$ cat config.mk
export PLATFORM = ihp-sg13g2
export DESIGN_NAME = seq_div_usign
export DESIGN_NICKNAME = d
export VERILOG_FILES = /design/src/rtl/div_pkg.sv /design/src/rtl/div_step.sv /design/src/rtl/seq_div_usign.sv
export SDC_FILE = /design/constraint.sdc
export NUM_CORES = 1
export LEC_CHECK = 0
export BUFFER_PORTS_ARGS = -buffer_cell sg13g2_buf_2
export CAP_MARGIN = 10
export CORE_UTILIZATION = 45
export DETAILED_ROUTE_END_ITERATION = 12
export PLACE_DENSITY_LB_ADDON = 0.08
export REMOVE_ABC_BUFFERS = 1
export SYNTH_ARGS = -nofsm -noshare
export SYNTH_HDL_FRONTEND = slang
export SYNTH_SLANG_ARGS = --single-unit
$ cat constraint.sdc
create_clock -name clk -period 1.4 [get_ports clk]
set_input_delay 0.14 -clock clk [delete_from_list [all_inputs] [get_ports clk]]
set_output_delay 0.14 -clock clk [all_outputs]
set_load 0.05 [all_outputs]
$ cat src/rtl/div_pkg.sv
// Shared definitions for the sequential divider: FSM state encoding and default widths.
package div_pkg;

  localparam int DIV_N = 8;
  localparam int DIV_M = 8;

  typedef enum logic [1:0] {
    IDLE = 2'd0,
    BUSY = 2'd1,
    DONE = 2'd2
  } state_t;

endpackage

$ cat src/rtl/div_step.sv
// One restoring-division step: shift the next dividend bit into the partial
// remainder, subtract the divisor if it fits, and report the quotient bit.
module div_step #(
  parameter int M = 8
) (
  input  logic [M:0]   rem_i,
  input  logic         a_msb_i,
  input  logic [M-1:0] b_i,
  output logic [M:0]   rem_o,
  output logic         q_bit_o
);

  logic [M+1:0] shifted;
  logic [M:0]   diff;

  always_comb begin
    shifted = {rem_i, a_msb_i};
    // A zero divisor always "fits", which yields an all-ones quotient and
    // leaves the dividend's low bits in the remainder.
    q_bit_o = (shifted >= {2'b00, b_i});
    diff    = shifted[M:0] - {1'b0, b_i};
    rem_o   = q_bit_o ? diff : shifted[M:0];
  end

endmodule

$ cat src/rtl/seq_div_usign.sv
// Sequential restoring divider, one quotient bit per clock, latency N+1 cycles.
// Defining SEQ_DIV_SIGNED_EN adds port sg for two's-complement operation.
module seq_div_usign
  import div_pkg::*;
#(
  parameter int N = DIV_N,
  parameter int M = DIV_M
) (
  input  logic         clk,
  input  logic         rst,
  input  logic         start,
  input  logic [N-1:0] A,
  input  logic [M-1:0] B,
`ifdef SEQ_DIV_SIGNED_EN
  input  logic         sg,
`endif
  output logic [N-1:0] Q,
  output logic [M-1:0] R,
  output logic         busy,
  output logic         done,
  output logic         dz
);

  localparam int CW = $clog2(N + 1);

  state_t         state_q, state_d;
  logic [CW-1:0]  cnt_q, cnt_d;
  logic [N-1:0]   a_q, a_d;
  logic [M-1:0]   b_q, b_d;
  logic [M:0]     rem_q, rem_d;
  logic           q_neg_q, q_neg_d;
  logic           r_neg_q, r_neg_d;
  logic [N-1:0]   q_q, q_d;
  logic [M-1:0]   r_q, r_d;
  logic           dz_q, dz_d;

  logic [N-1:0]   a_in;
  logic [M-1:0]   b_in;
  logic           q_neg_in, r_neg_in;
  logic [M:0]     step_rem;
  logic           step_q_bit;

  div_step #(.M(M)) u_step (
    .rem_i   (rem_q),
    .a_msb_i (a_q[N-1]),
    .b_i     (b_q),
    .rem_o   (step_rem),
    .q_bit_o (step_q_bit)
  );

  // Operands are reduced to magnitudes at capture; signs are reapplied at completion.
  always_comb begin
    a_in     = A;
    b_in     = B;
    q_neg_in = 1'b0;
    r_neg_in = 1'b0;
`ifdef SEQ_DIV_SIGNED_EN
    if (sg && (B != '0)) begin
      a_in     = A[N-1] ? -A : A;
      b_in     = B[M-1] ? -B : B;
      q_neg_in = A[N-1] ^ B[M-1];
      r_neg_in = A[N-1];
    end
`endif
  end

  // NOTE: every next-state signal gets its default first so no path leaves it
  // unassigned, which would otherwise infer a latch.
  always_comb begin
    state_d = state_q;
    cnt_d   = cnt_q;
    a_d     = a_q;
    b_d     = b_q;
    rem_d   = rem_q;
    q_neg_d = q_neg_q;
    r_neg_d = r_neg_q;
    q_d     = q_q;
    r_d     = r_q;
    dz_d    = dz_q;

    case (state_q)
      IDLE, DONE: begin
        if (start) begin
          a_d     = a_in;
          b_d     = b_in;
          rem_d   = '0;
          cnt_d   = '0;
          q_neg_d = q_neg_in;
          r_neg_d = r_neg_in;
          state_d = BUSY;
        end else begin
          state_d = IDLE;
        end
      end
      BUSY: begin
        if (cnt_q == CW'(N)) begin
          q_d     = q_neg_q ? -a_q : a_q;
          r_d     = r_neg_q ? -rem_q[M-1:0] : rem_q[M-1:0];
          dz_d    = (b_q == '0);
          state_d = DONE;
        end else begin
          // The dividend register doubles as the quotient: bits shift out the top, results in at the bottom.
          a_d   = (a_q << 1) | N'(step_q_bit);
          rem_d = step_rem;
          cnt_d = cnt_q + CW'(1);
        end
      end
      default: state_d = IDLE;
    endcase
  end

  // NOTE: sequential state uses non-blocking assignments so all registers
  // update together from values sampled before the edge.
  always_ff @(posedge clk or posedge rst) begin
    if (rst) begin
      state_q <= IDLE;
      cnt_q   <= '0;
      a_q     <= '0;
      b_q     <= '0;
      rem_q   <= '0;
      q_neg_q <= 1'b0;
      r_neg_q <= 1'b0;
      q_q     <= '0;
      r_q     <= '0;
      dz_q    <= 1'b0;
    end else begin
      state_q <= state_d;
      cnt_q   <= cnt_d;
      a_q     <= a_d;
      b_q     <= b_d;
      rem_q   <= rem_d;
      q_neg_q <= q_neg_d;
      r_neg_q <= r_neg_d;
      q_q     <= q_d;
      r_q     <= r_d;
      dz_q    <= dz_d;
    end
  end

  assign Q    = q_q;
  assign R    = r_q;
  assign dz   = dz_q;
  assign busy = (state_q == BUSY);
  assign done = (state_q == DONE);

endmodule

$ cat ihp-sg13g2_excerpts/config.mk
# From ihp-sg13g2/config.mk (excerpt)
# The design's config.mk overrides what is set with ?=.
export DONT_USE_CELLS += \
sg13g2_lgcp_1 \
sg13g2_sighold \
sg13g2_slgcp_1 \
sg13g2_dfrbp_2
export IO_PLACER_V ?= Metal2
export IO_PLACER_H ?= Metal3
export CORE_MARGIN ?= 17.5
export PLACE_DENSITY ?= 0.65
export MIN_ROUTING_LAYER    ?= Metal2
export MAX_ROUTING_LAYER    ?= Metal5
$ cat ihp-sg13g2_excerpts/tech.lef
# From ihp-sg13g2/lef/sg13g2_tech.lef (excerpt)
LAYER Metal1
  TYPE ROUTING ;
  DIRECTION HORIZONTAL ;
  PITCH 0.42 ;
  WIDTH 0.16 ;
END Metal1
LAYER Metal2
  TYPE ROUTING ;
  DIRECTION VERTICAL ;
  PITCH 0.48 ;
  WIDTH 0.20 ;
END Metal2
LAYER Metal3
  TYPE ROUTING ;
  DIRECTION HORIZONTAL ;
  PITCH 0.42 ;
  WIDTH 0.20 ;
END Metal3
LAYER Metal4
  TYPE ROUTING ;
  DIRECTION VERTICAL ;
  PITCH 0.48 ;
  WIDTH 0.20 ;
END Metal4
LAYER Metal5
  TYPE ROUTING ;
  DIRECTION HORIZONTAL ;
  PITCH 0.42 ;
  WIDTH 0.20 ;
END Metal5
# From ihp-sg13g2/lef/sg13g2_stdcell.lef (excerpt)
SITE CoreSite
  CLASS CORE ;
  SIZE 0.48 BY 3.78 ;
END CoreSite
$ cat ihp-sg13g2_excerpts/setRC.tcl
# From ihp-sg13g2/setRC.tcl (excerpt)
# kohm/um and pF/um, for estimates until the routed wires are extracted.
set_layer_rc -layer Metal2 -resistance 2.53519E-03 -capacitance 1.69121E-04
set_layer_rc -layer Metal3 -resistance 1.54329E-03 -capacitance 1.82832E-04
set_layer_rc -layer Metal4 -resistance 6.31424E-04 -capacitance 1.66454E-04
set_layer_rc -layer Metal5 -resistance 6.84051E-04 -capacitance 8.57431E-05
set_wire_rc -signal -resistance 2.07259E-03 -capacitance 1.73072E-04
set_wire_rc -clock -resistance 2.48603E-03 -capacitance 1.44812E-04
$ cat ihp-sg13g2_excerpts/cells.lib
/* Excerpt of the cell library that the flow read, with its values unchanged. It holds, for a
   selection of cell families, the type with the most instances after synthesis (run 1). Some cells
   of the worst setup path after layout (run 1) are included. Some of that path's arcs have their
   delay table, with only the index points near the path's slews and loads. Further tables are
   examples, with their first few index points only. Other cells, attributes and tables are omitted.
   */
/* ihp-sg13g2/lib/sg13g2_stdcell_typ_1p20V_25C.lib */
library (sg13g2_stdcell_typ_1p20V_25C) {
  delay_model : table_lookup;
  capacitive_load_unit (1,pf);
  leakage_power_unit : "1pW";
  time_unit : "1ns";
  voltage_unit : "1V";
  input_threshold_pct_fall : 50;
  input_threshold_pct_rise : 50;
  nom_temperature : 25;
  nom_voltage : 1.2;
  output_threshold_pct_fall : 50;
  output_threshold_pct_rise : 50;
  slew_lower_threshold_pct_fall : 20;
  slew_lower_threshold_pct_rise : 20;
  slew_upper_threshold_pct_fall : 80;
  slew_upper_threshold_pct_rise : 80;
  operating_conditions (sg13g2_stdcell_typ_1p20V_25C) {
    process : 1;
    temperature : 25;
    voltage : 1.2;
  }
  lu_table_template (TIMING_DELAY_7x7ds1) {
    variable_1 : input_net_transition;
    variable_2 : total_output_net_capacitance;
  }
  power_lut_template (passive_POWER_7x1ds1) {
    variable_1 : input_transition_time;
  }
  cell (sg13g2_and4_1) {
    area : 14.5152;
    pin (X) {
      direction : "output";
      function : "(A*B*C*D)";
      timing () {
        related_pin : "D";
        timing_sense : positive_unate;
        timing_type : combinational;
        cell_fall (TIMING_DELAY_7x7ds1) {
          index_1 ("0.0186, 0.0966");
          index_2 ("0.001, 0.0234, 0.039");
          values ( \
            "0.0755129, 0.13527, 0.170896", \
            "0.115428, 0.175677, 0.211323" \
          );
        }
      }
    }
    pin (A) {
      direction : "input";
      capacitance : 0.00236977;
      rise_capacitance : 0.0023564;
      fall_capacitance : 0.00238314;
    }
    pin (B) {
      direction : "input";
      capacitance : 0.00249579;
      rise_capacitance : 0.00253026;
      fall_capacitance : 0.00246131;
    }
    pin (C) {
      direction : "input";
      capacitance : 0.00249119;
      rise_capacitance : 0.00253497;
      fall_capacitance : 0.00244741;
    }
    pin (D) {
      direction : "input";
      capacitance : 0.00249915;
      rise_capacitance : 0.00255237;
      fall_capacitance : 0.00244592;
    }
  }
  cell (sg13g2_dfrbpq_1) {
    area : 48.9888;
    cell_leakage_power : 510.516;
    pin (Q) {
      direction : "output";
      function : "IQ";
    }
    pin (CLK) {
      direction : "input";
      capacitance : 0.00276968;
      rise_capacitance : 0.00296935;
      fall_capacitance : 0.00253673;
      internal_power () {
        rise_power (passive_POWER_7x1ds1) {
          index_1 ("0.0186, 0.0966, 0.174");
          values ( \
            "0.0110468, 0.0106605, 0.0106869" \
          );
        }
      }
    }
    pin (D) {
      direction : "input";
      capacitance : 0.00141962;
      rise_capacitance : 0.00140953;
      fall_capacitance : 0.00142972;
    }
    pin (RESET_B) {
      direction : "input";
      capacitance : 0.00508666;
      rise_capacitance : 0.00509659;
      fall_capacitance : 0.00507838;
    }
    ff (IQ,IQN) {
      clear : "RESET_B'";
      clocked_on : "CLK";
      next_state : "D";
    }
  }
  cell (sg13g2_dfrbpq_2) {
    area : 50.8032;
    pin (Q) {
      direction : "output";
      function : "IQ";
      timing () {
        related_pin : "CLK";
        timing_sense : non_unate;
        timing_type : rising_edge;
        cell_fall (TIMING_DELAY_7x7ds1) {
          index_1 ("0.0186, 0.0966");
          index_2 ("0.001, 0.0468");
          values ( \
            "0.166796, 0.229169", \
            "0.204373, 0.266674" \
          );
        }
      }
    }
    pin (CLK) {
      direction : "input";
      capacitance : 0.00277906;
      rise_capacitance : 0.00297907;
      fall_capacitance : 0.00254571;
    }
    pin (D) {
      direction : "input";
      capacitance : 0.00142328;
      rise_capacitance : 0.00141333;
      fall_capacitance : 0.00143324;
    }
    pin (RESET_B) {
      direction : "input";
      capacitance : 0.00513072;
      rise_capacitance : 0.00514108;
      fall_capacitance : 0.00512209;
    }
    ff (IQ,IQN) {
      clear : "RESET_B'";
      clocked_on : "CLK";
      next_state : "D";
    }
  }
  cell (sg13g2_mux2_1) {
    area : 18.144;
    cell_leakage_power : 246.339;
    pin (X) {
      direction : "output";
      function : "(!S*A0)+(S*A1)";
    }
    pin (A0) {
      direction : "input";
      capacitance : 0.00278055;
      rise_capacitance : 0.00282301;
      fall_capacitance : 0.00273808;
    }
    pin (A1) {
      direction : "input";
      capacitance : 0.00288461;
      rise_capacitance : 0.0029269;
      fall_capacitance : 0.00284232;
    }
    pin (S) {
      direction : "input";
      capacitance : 0.00505031;
      rise_capacitance : 0.00509659;
      fall_capacitance : 0.00500403;
    }
  }
  cell (sg13g2_nand2_1) {
    area : 7.2576;
    cell_leakage_power : 81.2456;
    pin (Y) {
      direction : "output";
      function : "!(A*B)";
    }
    pin (A) {
      direction : "input";
      capacitance : 0.00288593;
      rise_capacitance : 0.00292764;
      fall_capacitance : 0.00284422;
    }
    pin (B) {
      direction : "input";
      capacitance : 0.00297812;
      rise_capacitance : 0.00309603;
      fall_capacitance : 0.0028602;
    }
  }
  cell (sg13g2_nand3_1) {
    area : 9.072;
    pin (Y) {
      direction : "output";
      function : "!(A*B*C)";
      timing () {
        related_pin : "B";
        timing_sense : negative_unate;
        timing_type : combinational;
        cell_rise (TIMING_DELAY_7x7ds1) {
          index_1 ("0.0186, 0.0966, 0.174");
          index_2 ("0.001, 0.0234, 0.039");
          values ( \
            "0.0295372, 0.0930953, 0.136422", \
            "0.057047, 0.136423, 0.18092", \
            "0.0721303, 0.171405, 0.220565" \
          );
        }
      }
    }
    pin (A) {
      direction : "input";
      capacitance : 0.00287977;
      rise_capacitance : 0.00291574;
      fall_capacitance : 0.0028438;
    }
    pin (B) {
      direction : "input";
      capacitance : 0.00300949;
      rise_capacitance : 0.00311491;
      fall_capacitance : 0.00290407;
    }
    pin (C) {
      direction : "input";
      capacitance : 0.00297917;
      rise_capacitance : 0.00310025;
      fall_capacitance : 0.00285809;
    }
  }
  cell (sg13g2_o21ai_1) {
    area : 9.072;
    cell_leakage_power : 126.64;
    pin (Y) {
      direction : "output";
      function : "!((A1+A2)*B1)";
      timing () {
        related_pin : "A2";
        timing_sense : negative_unate;
        timing_type : combinational;
        cell_fall (TIMING_DELAY_7x7ds1) {
          index_1 ("0.0186, 0.0966, 0.174");
          index_2 ("0.001, 0.0234");
          values ( \
            "0.0393224, 0.133673", \
            "0.0625656, 0.168741", \
            "0.0752713, 0.197652" \
          );
        }
      }
    }
    pin (A1) {
      direction : "input";
      capacitance : 0.00337155;
      rise_capacitance : 0.00346418;
      fall_capacitance : 0.00327892;
    }
    pin (A2) {
      direction : "input";
      capacitance : 0.0033406;
      rise_capacitance : 0.00352754;
      fall_capacitance : 0.00315366;
    }
    pin (B1) {
      direction : "input";
      capacitance : 0.00320963;
      rise_capacitance : 0.00329962;
      fall_capacitance : 0.00311964;
    }
  }
}
; Yosys cells after proc, flatten, opt, wreduce, memory -nomap -nowiden
; Cells that the tools add are included.
[totals]
regBits = 48
input_bits = 19
word_cells = 38
[classes]
add_sub_neg = 2
order_cmp = 1
eq_ne = 6
muxes = 13
bitwise = 1
n_reduce_logical = 7
[ops]
columns = cell, n
row1 = 9-bit two-way mux, 3
row2 = 9-bit case mux with 2 select lines, 1
row3 = 8-bit two-way mux, 2
row4 = 8-bit case mux with 2 select lines, 1
row5 = 10-bit by 8-bit greater-or-equal comparator with 1-bit output, 1
row6 = 9-bit by 8-bit subtractor with 9-bit output, 1
row7 = 8-bit zero test, 1
row8 = 4-bit two-way mux, 2
row9 = 8-bit by 1-bit OR with 8-bit output, 1
row10 = 4-bit case mux with 2 select lines, 1
row11 = "4-bit by 1-bit adder with 4-bit output, second input constant", 1
row12 = "4-bit equality test, second input constant", 1
row13 = "2-bit != test, second input constant", 2
row14 = 2-bit case mux with 2 select lines, 1
row15 = 2-bit AND reduction, 2
row16 = 3-bit AND reduction, 1
row17 = "2-bit by 1-bit equality test with 1-bit output, second input constant", 1
row18 = "2-bit equality test, second input constant", 1
row19 = 2-bit zero test, 1
row20 = 2-bit two-way mux, 1
row21 = "2-bit by 1-bit != test with 1-bit output, second input constant", 1
row22 = 2-bit nonzero test, 1
row23 = 2-bit OR reduction, 1
row24 = 1-bit two-way mux, 1

; Logic depth before layout (Yosys ltp)
; Gate-level depths: netlist (run 1).
[depth]
depth_word = 4
mapped_depth = 8
ltp_nobuf = 7

; Hierarchy
; From an unflattened synthesis (run 1), not the netlist that was laid out.
[hier_totals]
hier_cells = 263
hier_area_um2 = 4769.9
[by_module_without_submodules]
columns = module, n_inst, cells_per_inst, area_per_inst_um2
row1 = seq_div_usign, 1, 171, 3846.5
row2 = div_step, 1, 92, 923.4

; Worst setup path before layout (run 1)
; OpenSTA, ideal clock, no wires.
[synth_timing]
kind = register to register
startpoint = register b_q[1]
endpoint = register rem_q[6]
setup_time_ps = 119
arrival_time_ps = 1178
setup_slack_ps = 103
stages_incl_launch_ff = 9
path_buffers = 1
period_less_slack_ps = 1297
cell_sequence = dfrbpq_1 nand2b_1 a221oi_1 or2_1 buf_8 a21oi_2 or2_1 or4_1 nand3_1
[synth_between]
elab_chain_len = 4
[synth_lines]
columns = item, line_no
row1 = "start, declared", seq_div_usign.sv:29  ; logic [M-1:0] b_q, b_d;
row2 = "start signal, assigned", seq_div_usign.sv:119  ; b_q <= '0;
row3 = "start signal, assigned", seq_div_usign.sv:130  ; b_q <= b_d;
row4 = 9-bit by 8-bit subtractor with 9-bit output or 10-bit by 8-bit greater-or-equal comparator with 1-bit output (tied branches), "div_step.sv:21, div_step.sv:20"
row5 = 9-bit two-way mux *, div_step.sv:22  ; rem_o = q_bit_o ? diff : shifted[M:0];
row6 = 9-bit two-way mux *, seq_div_usign.sv:96  ; if (cnt_q == CW'(N)) begin
row7 = 9-bit case mux with 2 select lines *, seq_div_usign.sv:81  ; case (state_q)
row8 = "end signal, assigned", seq_div_usign.sv:131  ; rem_q <= rem_d;
row9 = "end, declared", seq_div_usign.sv:30  ; logic [M:0] rem_q, rem_d;
; Every way passes the cells marked *; elsewhere a longest branch is shown, timed or not. The select of a mux whose other input is x is not followed.
; A chain may end at the register's enable or synchronous reset.

; Worst setup path in the final report (run 1)
; Same ends and word-level chain as after synthesis.

; Cells and area after synthesis (run 1), for the excerpt's cell types
[synth_cells_by_type]
columns = cell, n, area_um2
row1 = dfrbpq_1, 48, 2351.5
row2 = nand2_1, 35, 254.0
row3 = o21ai_1, 31, 281.2
row4 = mux2_1, 16, 290.3
row5 = nand3_1, 7, 63.5
row6 = and4_1, 1, 14.5
row7 = other types (26), 125, 1251.9
row8 = total, 263, 4506.9

; Cell delays on the worst setup path of the routed design (run 1)
; Loads are pin plus wire capacitance. Wire resistance can move a delay away from a plain table lookup.
[layout_path_start]
kind = register to register
launch_clk_at_ns = 0.2288
[layout_arcs]
columns = cell, pins, edges, input_wire_delay_ns, input_slew_ns, fanout, output_load_pF, arc_delay_ns
row1 = dfrbpq_2, CLK to Q, rise to fall, 0.0000, 0.0455, 4, 0.0116, 0.1942
row2 = nand2b_1, A_N to Y, fall to fall, 0.0000, 0.0312, 2, 0.0073, 0.0950
row3 = a221oi_1, B1 to Y, fall to rise, 0.0001, 0.0567, 1, 0.0038, 0.1339
row4 = buf_2, A to X, rise to rise, 0.0000, 0.1162, 4, 0.0155, 0.1222
row5 = buf_1, A to X, rise to rise, 0.0001, 0.0450, 1, 0.0040, 0.0696
row6 = o21ai_1, A2 to Y, rise to fall, 0.0000, 0.0268, 2, 0.0104, 0.0818
row7 = buf_2, A to X, fall to fall, 0.0001, 0.0800, 3, 0.0102, 0.1022
row8 = or2_1, B to X, fall to fall, 0.0000, 0.0300, 1, 0.0034, 0.0976
row9 = and4_1, D to X, fall to fall, 0.0000, 0.0289, 2, 0.0124, 0.1110
row10 = or4_1, C to X, fall to fall, 0.0002, 0.0505, 1, 0.0044, 0.1901
row11 = nand3_1, B to Y, fall to rise, 0.0000, 0.0457, 1, 0.0018, 0.0414
[layout_path_end]
arrival_time_ns = 1.4686
required_ns = 1.5159
setup_slack_ns = 0.0472

==> impl_metrics.env, run 1 <==
export IMPL_crit_top_cell="buf_2"
export IMPL_tightest_slew_ns=0.266
export IMPL_rsz0062_at_grt="true"
export IMPL_io_pin_count=38
export IMPL_ys_flop_type="dfrbpq_1"
export IMPL_arrival_ns=1.47
export IMPL_port_buffers=37
export IMPL_final_nets=369
export IMPL_htreeDepth=3
export IMPL_outcome="finished clean"
export IMPL_fp_row_count=26
export IMPL_layout_area_seq_sq_um=2360
export IMPL_taps=0
export IMPL_ys_ff_latch=48
export IMPL_use_metal3=0.0958
export IMPL_grt_max_degree=9
export IMPL_slew_headroom=0.894
export IMPL_synthTopCellsByCount="dfrbpq_1, nand2_1, o21ai_1, mux2_1, nor2b_1"
export IMPL_use_metal4=0
export IMPL_hold_buffers=0
export IMPL_critical_path_max_fanout=4
export IMPL_crit_slowest_cell="dfrbpq_2"
export IMPL_hold_class="primary input to register"
export IMPL_yosys_top_cells_area="dfrbpq_1, mux2_1, o21ai_1, nand2_1, nor2b_1"
export IMPL_clockBufferDepth=2
export IMPL_cts_tree="done"
export IMPL_wl_per_cell_um=23.0
export IMPL_vias=2036
export IMPL_antenna_found_initial=0
export IMPL_crit_chain="nand2b_1, a221oi_1, buf_2, buf_1, o21ai_1, buf_2, or2_1, and4_1, or4_1, nand3_1"
export IMPL_fin_skew_ns=0.00509
export IMPL_ys_seq_area_frac=0.522
export IMPL_hold_viol=0
export IMPL_multiInputGateArea_sq_um=2020
export IMPL_routed_wl_mm=8.00
export IMPL_gp_congestion=0.464
export IMPL_power_density_nw_per_um2=1240
export IMPL_startpoint_type="register"
export IMPL_fin_crit_ns=1.35
export IMPL_insertion_delay_ns=0.23
export IMPL_via_per_inst=5.85
export IMPL_leakage_nw=302
export IMPL_ir_drop_v=0.0109
export IMPL_finish_utilization=0.542
export IMPL_grt_pass1_wl_mm=12.7
export IMPL_layout_drive_gt1_share=0.193
export IMPL_cts_sinks=48
export IMPL_top_usage_layer="Metal2"
export IMPL_clk_pin_slew_ns=0.05
export IMPL_firstDrtPassIters=4
export IMPL_fill_cells=569
export IMPL_dieArea_sq_um=18200
export IMPL_avgSynthCellArea_sq_um=17.1
export IMPL_placeableCoreArea_sq_um=9770
export IMPL_setup_violations_final=0
export IMPL_synth_cells=263
export IMPL_insertedDiodeCount=0
export IMPL_synth_largest_area_cell="dfrbpq_1"
export IMPL_dp_hpwl_mm=6.06
export IMPL_netlist_area_sq_um=4510
export IMPL_ys_warn_count=1
export IMPL_setup_worst_path_class="register to register"
export IMPL_yosysMostFrequentCell="dfrbpq_1"
export IMPL_area_growth_pct=17.4
export IMPL_numCtsBuffers=9
export IMPL_track_usage=0.0628
export IMPL_route_detailed_drc=0
export IMPL_synth_top_area_frac=0.522
export IMPL_finalMaxSlewViolations=0
export IMPL_synth_cell_types=32
export IMPL_maxCapViolCount=0
export IMPL_overflow=0
export IMPL_first_global_vias=2069
export IMPL_ant_nets=0
export IMPL_use_metal2=0.163
export IMPL_fp_dieH_um=135
export IMPL_fin_crit_sh=0.966
export IMPL_finalPower_mw=6.53
export IMPL_drv_fanout=0
export IMPL_critPathMaxStageDelay_ns=0.19
export IMPL_initial_core_util=0.462
export IMPL_fmax_mhz=739
export IMPL_drt_initial_drc_count=108
export IMPL_end_kind="register"
export IMPL_die_w_um=135
export IMPL_clockRootBuffer="buf_4"
export IMPL_critical_path_required_ns=1.52
-- sequential cells by signal, indices dropped and copies added, names as in the netlist --
register / count
R: 8
dz: 1
Q: 8
a_q: 8
b_q: 8
rem_q: 9
cnt_q: 4
state_q: 2
-- where the power goes --
part / internal [mW] / total [mW] / switching, mW
Sequential: 2.76 / 3.03 / 0.269
Combinational: 1.29 / 2.98 / 1.69
Clock: 0.236 / 0.523 / 0.286
-- stage by stage --
step / std cells / TNS [ns] / setup slack [ns] / cell area (sq um) / hold WS [ns]
2_1_floorplan: 252 / -19.15 / -0.679 / 4400 / 0.236
3_3_place_gp: 328 / 0 / 0.0176 / 5030 / 0.270
3_5_place_dp: 328 / -0.0295 / -0.0171 / 5030 / 0.278
4_1_cts: 342 / 0 / 0.000531 / 5210 / 0.0540
5_1_grt: 348 / -0.0823 / -0.0438 / 5290 / 0.0431
6_report: 348 / 0 / 0.0472 / 5290 / 0.0647
-- cell usage in the layout, fill, tap and decap left out, drive strengths merged, types with 5 or more instances in the layout --
master / Yosys / final
buf: 11 / 96
nand2: 35 / 35
nand3: 7 / 7
mux2: 17 / 17
a21oi: 16 / 16
o21ai: 31 / 31
nor4: 7 / 7
nor2: 9 / 9
or2: 5 / 5
nand2b: 10 / 10
dfrbpq: 48 / 48
nor2b: 17 / 17
inv: 12 / 12
nor3: 6 / 6
xnor2: 7 / 7
-- worst paths after layout --
kind                                          from              endpoint  slack [ns]  cells after the start
worst max-delay path            b_q[1]$_DFFE_PP0P_  rem_q[6]$_DFFE_PP0P_        0.05                     10
worst min-delay path                          B[0]    b_q[0]$_DFFE_PP0P_        0.06                      3
worst max register to register  b_q[1]$_DFFE_PP0P_  rem_q[6]$_DFFE_PP0P_        0.05                     10
worst min register to register    R[2]$_DFFE_PP0P_      R[2]$_DFFE_PP0P_        0.29                      2
max in group asynchronous                      rst    a_q[5]$_DFFE_PP0P_        0.76                      4
min in group asynchronous                      rst    a_q[3]$_DFFE_PP0P_        0.18                      2
-- area by class of cell --
type,count,share of cell area
flip-flops and latches,48,0.446
multi-input cells,192,0.381
repair buffers,87,0.136
clock buffers,9,0.0247
inverters,12,0.0123
-- kinds of logic (layout without fill, tap and decap cells) --
family	count (synthesis)	count (layout)	synth area share
AO/OA/AOI/OAI	54	54	0.116
XOR/XNOR	9	9	0.0290
buffers and inverters	23	108	0.0391
flip-flops	48	48	0.522
multiplexers	17	17	0.0688
AND/OR/NAND/NOR	112	112	0.225
-- what timing repair did --
item	4_1_cts	5_1_grt
setup buffers	5	7
pin swaps	4	18
resized for setup	1	8
endpoints found under the hold margin	0	0
setup endpoints to repair	4	16
-- critical path: cells and delay by family, from the launching register on --
family | cells | cell delay (ns)
AND/OR/NAND/NOR | 5 | 0.54
AO/OA/AOI/OAI | 2 | 0.21
flip-flops | 1 | 0.19
buffers and inverters | 3 | 0.29
-- metal layers --
| metal | vias to the layer above | wire (um) |
|---|---|---|
| Metal1 | 1118 | - |
| Metal2 | 885 | 4490 |
| Metal3 | 33 | 3400 |
| Metal4 | 0 | 111 |
| Metal5 | - | 0 |
No activity file was read; power rests on OpenSTA's default activity.
==> inputs of run 2 (changes only) <==
- clock period: 1.4 -> 1.6 ns (I/O delays scaled with it)
==> impl_metrics.env, run 2 (synthesis results as in run 1) <==
export IMPL_outcome="finished clean"
export IMPL_hold_buffers=0
export IMPL_port_buffers=37
export IMPL_vias=1938
export IMPL_firstDrtPassIters=5
export IMPL_fill_cells=557
export IMPL_final_common_cell="dfrbpq_1"
export IMPL_setup_worst_path_class="register to register"
export IMPL_maxCapViolCount=0
export IMPL_hold_slack_ns=0.0898
export IMPL_fin_crit_sh=0.903
export IMPL_drv_fanout=0
export IMPL_overflow=0
export IMPL_insertedDiodeCount=0
export IMPL_min_delay_start="B[7]"
export IMPL_slew_headroom=0.886
export IMPL_routed_wl_mm=7.66
export IMPL_gp_congestion=0.468
export IMPL_ant_nets=0
export IMPL_hold_viol=0
export IMPL_r2r_end="rem_q[5]$_DFFE_PP0P_"
export IMPL_setup_violations_final=0
export IMPL_htreeDepth=3
export IMPL_io_pin_count=38
export IMPL_finalNonFillerCells=326
export IMPL_drt_initial_drc_count=90
export IMPL_initial_core_util=0.462
export IMPL_area_growth_pct=12.5
export IMPL_r2r_start="b_q[0]$_DFFE_PP0P_"
export IMPL_fin_crit_ns=1.44
export IMPL_rsz0062_at_grt="false"
export IMPL_power_density_nw_per_um2=1070
export IMPL_place_inst=317
export IMPL_layout_drive_gt1_share=0.166
export IMPL_insertion_delay_ns=0.23
export IMPL_cts_sinks=48
export IMPL_critical_path_max_fanout=4
export IMPL_dp_hpwl_mm=6.01
export IMPL_first_global_vias=2009
export IMPL_die_w_um=135
export IMPL_tightest_slew_ns=0.286
export IMPL_startpoint_type="register"
export IMPL_fmax_mhz=692
export IMPL_route_detailed_drc=0
export IMPL_wl_per_cell_um=23.5
export IMPL_antenna_found_initial=0
export IMPL_wl_metal2_mm=4.25
export IMPL_track_usage=0.0622
export IMPL_fin_skew_ns=0.00644
export IMPL_arrival_ns=1.56
export IMPL_numCtsBuffers=9
export IMPL_taps=0
export IMPL_hold_class="primary input to register"
export IMPL_fp_row_count=26
export IMPL_clockBufferDepth=2
export IMPL_clk_pin_slew_ns=0.05
export IMPL_ir_drop_v=0.00706
export IMPL_largest_reg_flops=9
export IMPL_largest_register="rem_q"
export IMPL_finalPower_mw=5.44
export IMPL_reg2reg_setup_slack_ns=0.16
export IMPL_whs_endpoint="b_q[7]$_DFFE_PP0P_"
export IMPL_leakage_nw=319
export IMPL_grt_max_degree=9
export IMPL_end_kind="register"
export IMPL_critical_path_required_ns=1.71
export IMPL_via_per_inst=5.94
export IMPL_final_nets=347
export IMPL_wl_metal4_um=98
export IMPL_pre_cts_slack_ns=0.139
export IMPL_clockRootBuffer="buf_4"
export IMPL_fp_dieH_um=135
export IMPL_dieArea_sq_um=18200
export IMPL_grt_pass1_wl_mm=12.5
export IMPL_mostFrequentLayoutCells="dfrbpq_1, buf_2, nand2_1, o21ai_1, buf_1"
export IMPL_metal3WireLength_mm=3.31
export IMPL_cts_tree="done"
export IMPL_worstRegToRegCells=7
export IMPL_placeableCoreArea_sq_um=9770
export IMPL_tns_ns=0
export IMPL_hold_depth=3
export IMPL_finalMaxSlewViolations=0
export IMPL_timing_final_ws_setup_ns=0.156
run 2: worst max-delay path: stages (launching register included):
cell	delay, ns
dfrbpq_1	0.21
nor2b_2	0.14
a221oi_1	0.14
o21ai_1	0.23
a221oi_1	0.14
nor4_1	0.23
mux2_1	0.21
nand3_1	0.04
run 2: area by class of cell:
class | count | area (sq um) | area share
inverter | 12 | 65.3 | 0.0129
multi-input combinational | 192 | 1980 | 0.391
sequential | 48 | 2350 | 0.464
timing repair buffer | 65 | 543 | 0.107
clock buffer | 9 | 131 | 0.0258
run 2: worst max path at each step:
stage,startpoint,to,slack (ns)
4_1_cts,rem_q[0]$_DFFE_PP0P_,rem_q[2]$_DFFE_PP0P_,0.13
6_report,b_q[0]$_DFFE_PP0P_,rem_q[5]$_DFFE_PP0P_,0.16
3_3_place_gp,b_q[0]$_DFFE_PP0P_,rem_q[5]$_DFFE_PP0P_,0.17
3_5_place_dp,rem_q[0]$_DFFE_PP0P_,rem_q[3]$_DFFE_PP0P_,0.14
5_1_grt,b_q[5]$_DFFE_PP0P_,rem_q[0]$_DFFE_PP0P_,0.01
2_1_floorplan,state_q[0]$_DFFE_PP0P_,Q[0]$_DFFE_PP0P_,-0.48
run 2: power by group:
group / internal [mW] / switching [mW] / total, mW
clock: 0.207 / 0.249 / 0.457
sequential: 2.41 / 0.277 / 2.69
combinational: 0.968 / 1.32 / 2.29
run 2: through the flow:
step | area, sq um | util
floorplan | 4400 | -
finish | 5070 | 0.519
CTS | 5070 | 0.519
detailed placement | 4940 | 0.506
global placement | 4940 | 0.506
global route | 5070 | 0.519
run 2: metal layers:
metal | vias up | global-route usage | part of all wire
Metal3 | 18 | 0.0974 | 0.43
Metal4 | 0 | 0.000259 | 0.013
Metal2 | 850 | 0.158 | 0.55
Metal1 | 1070 | - | -
Metal5 | - | 0 | 0
run 2: repair_timing:
action	4_1_cts	5_1_grt
setup buffers	0	0
endpoints found under the setup margin	0	4
gates resized for setup	0	1
hold endpoints to repair	0	0
==> inputs of run 3 (changes only) <==
- CORE_ASPECT_RATIO: unset -> 0.75
- CORE_UTILIZATION: 45 -> 50
==> impl_metrics.env, run 3 (synthesis results as in run 1) <==
export IMPL_numCtsBuffers=9
export IMPL_crit_chain="nand2b_1, a221oi_1, a21o_2, a21oi_2, buf_1, nor3_1, xnor2_1, o21ai_1"
export IMPL_critical_path_required_ns=1.71
export IMPL_grt_pass1_wl_mm=12.3
export IMPL_largest_reg_flops=9
export IMPL_setup_worst_path_class="register to register"
export IMPL_fmax_mhz=679
export IMPL_insertion_delay_ns=0.23
export IMPL_vias=1965
export IMPL_final_nets=352
export IMPL_route_detailed_drc=0
export IMPL_slew_headroom=0.873
export IMPL_startpoint_type="register"
export IMPL_leakage_nw=246
export IMPL_overflow=0
export IMPL_fill_cells=474
export IMPL_routed_wl_mm=7.60
export IMPL_layout_drive_gt1_share=0.166
export IMPL_first_global_vias=2091
export IMPL_p_clk_frac=0.083
export IMPL_track_usage=0.0636
export IMPL_multiInputGateArea_sq_um=1980
export IMPL_placeableCoreArea_sq_um=8650
export IMPL_initial_core_util=0.521
export IMPL_dp_hpwl_mm=5.95
export IMPL_die_w_um=145
export IMPL_sw_frac_of_total=0.340
export IMPL_port_buffers=37
export IMPL_critPathMaxStageDelay_ns=0.25
export IMPL_via_per_inst=5.94
export IMPL_fp_row_count=21
export IMPL_power_density_nw_per_um2=1070
export IMPL_taps=0
export IMPL_layout_area_seq_sq_um=2350
export IMPL_end_kind="register"
export IMPL_largest_register="rem_q"
export IMPL_outcome="finished clean"
export IMPL_hold_buffers=0
export IMPL_p_int_mw=3.62
export IMPL_power_frac_seq=0.490
export IMPL_critical_path_max_fanout=5
export IMPL_fin_crit_ns=1.47
export IMPL_fp_dieH_um=117
export IMPL_crit_slowest_cell="a221oi_1"
export IMPL_arrival_ns=1.58
export IMPL_insertedDiodeCount=0
export IMPL_fin_skew_ns=0.00813
export IMPL_worst_path_buf_inv=1
export IMPL_io_pin_count=38
export IMPL_cts_sinks=48
export IMPL_maxCapViolCount=0
export IMPL_clockBufferDepth=2
export IMPL_fin_crit_sh=0.920
export IMPL_cp_top_family="compound AO/OA/AOI/OAI gates"
export IMPL_drt_initial_drc_count=71
export IMPL_dieArea_sq_um=17000
export IMPL_hold_viol=0
export IMPL_setup_violations_final=0
export IMPL_clk_pin_slew_ns=0.05
export IMPL_p_sw_mw=1.87
export IMPL_ant_nets=0
export IMPL_hold_class="primary input to register"
export IMPL_finalMaxSlewViolations=0
export IMPL_pre_cts_slack_ns=0.107
export IMPL_ir_drop_v=0.0109
export IMPL_firstDrtPassIters=4
export IMPL_tns_ns=0
export IMPL_drv_fanout=0
export IMPL_timing_final_ws_setup_ns=0.127
export IMPL_htreeDepth=3
export IMPL_gp_congestion=0.474
export IMPL_antenna_found_initial=0
export IMPL_wl_per_cell_um=23.0
export IMPL_cts_tree="done"
export IMPL_tightest_slew_ns=0.317
export IMPL_combPwrFrac=0.427
export IMPL_area_growth_pct=13.7
export IMPL_clockRootBuffer="buf_4"
export IMPL_grt_max_degree=9
export IMPL_final_common_cell="dfrbpq_1"
export IMPL_mostFrequentLayoutCells="dfrbpq_1, buf_2, nand2_1, o21ai_1, buf_1"
export IMPL_finish_utilization=0.592
## run 3: worst paths after layout
kind | from | endpoint | slack, ns | cells after the start
max | rem_q[0]$_DFFE_PP0P_ | rem_q[2]$_DFFE_PP0P_ | 0.13 | 8
min reg2reg | R[6]$_DFFE_PP0P_ | R[6]$_DFFE_PP0P_ | 0.29 | 2
max in group asynchronous | rst | R[7]$_DFFE_PP0P_ | 0.96 | 5
max reg2reg | rem_q[0]$_DFFE_PP0P_ | rem_q[2]$_DFFE_PP0P_ | 0.13 | 8
min | B[0] | b_q[0]$_DFFE_PP0P_ | 0.09 | 3
min in group asynchronous | rst | a_q[3]$_DFFE_PP0P_ | 0.25 | 2
## run 3: power groups by stage
stage	registers (mW)	clock network [mW]	logic (mW)
final	2.69	0.453	2.34
after global routing	2.74	0.511	2.59
after CTS	2.69	0.466	2.33
after detailed placement	2.71	0	2.32
after global placement	2.70	0	2.32
after floorplan	2.93	0	1.46
## run 3: final cells by class
class | count | area share
Multi-Input combinational cell | 192 | 0.387
Timing Repair Buffer | 70 | 0.116
Sequential cell | 48 | 0.459
Inverter | 12 | 0.0127
Clock buffer | 9 | 0.0255
## run 3: stage by stage
stage                     power (mW)  hold WS, ns  cells  area, sq um
after floorplan                 4.39        0.256    252         4400
after global placement          5.02        0.273    320         4980
after detailed placement        5.03        0.277    320         4980
after CTS                       5.49       0.0780    329         5110
after global routing            5.84       0.0645    331         5120
final                           5.48       0.0863    331         5120
## run 3: what timing repair did
item / 4_1_cts / 5_1_grt
setup buffers: 0 / 2
resized for setup: 0 / 1
endpoints found under the setup margin: 0 / 5
## run 3: tightest hold or removal path: cells and delay by family
family                 cells  cell delay [ns]
buffers and inverters      1             0.06
AOI/OAI and AO/OA          1             0.04
and+or+nand+nor            1             0.03
## run 3: per-layer routing
| layer | track usage | wire (um) | part of all wire | vias up |
|---|---|---|---|---|
| Metal1 | - | - | - | 1082 |
| Metal2 | 0.148 | 3850 | 0.51 | 859 |
| Metal3 | 0.111 | 3630 | 0.48 | 24 |
| Metal4 | 0 | 113 | 0.015 | 0 |
| Metal5 | 0 | 0 | 0 | - |
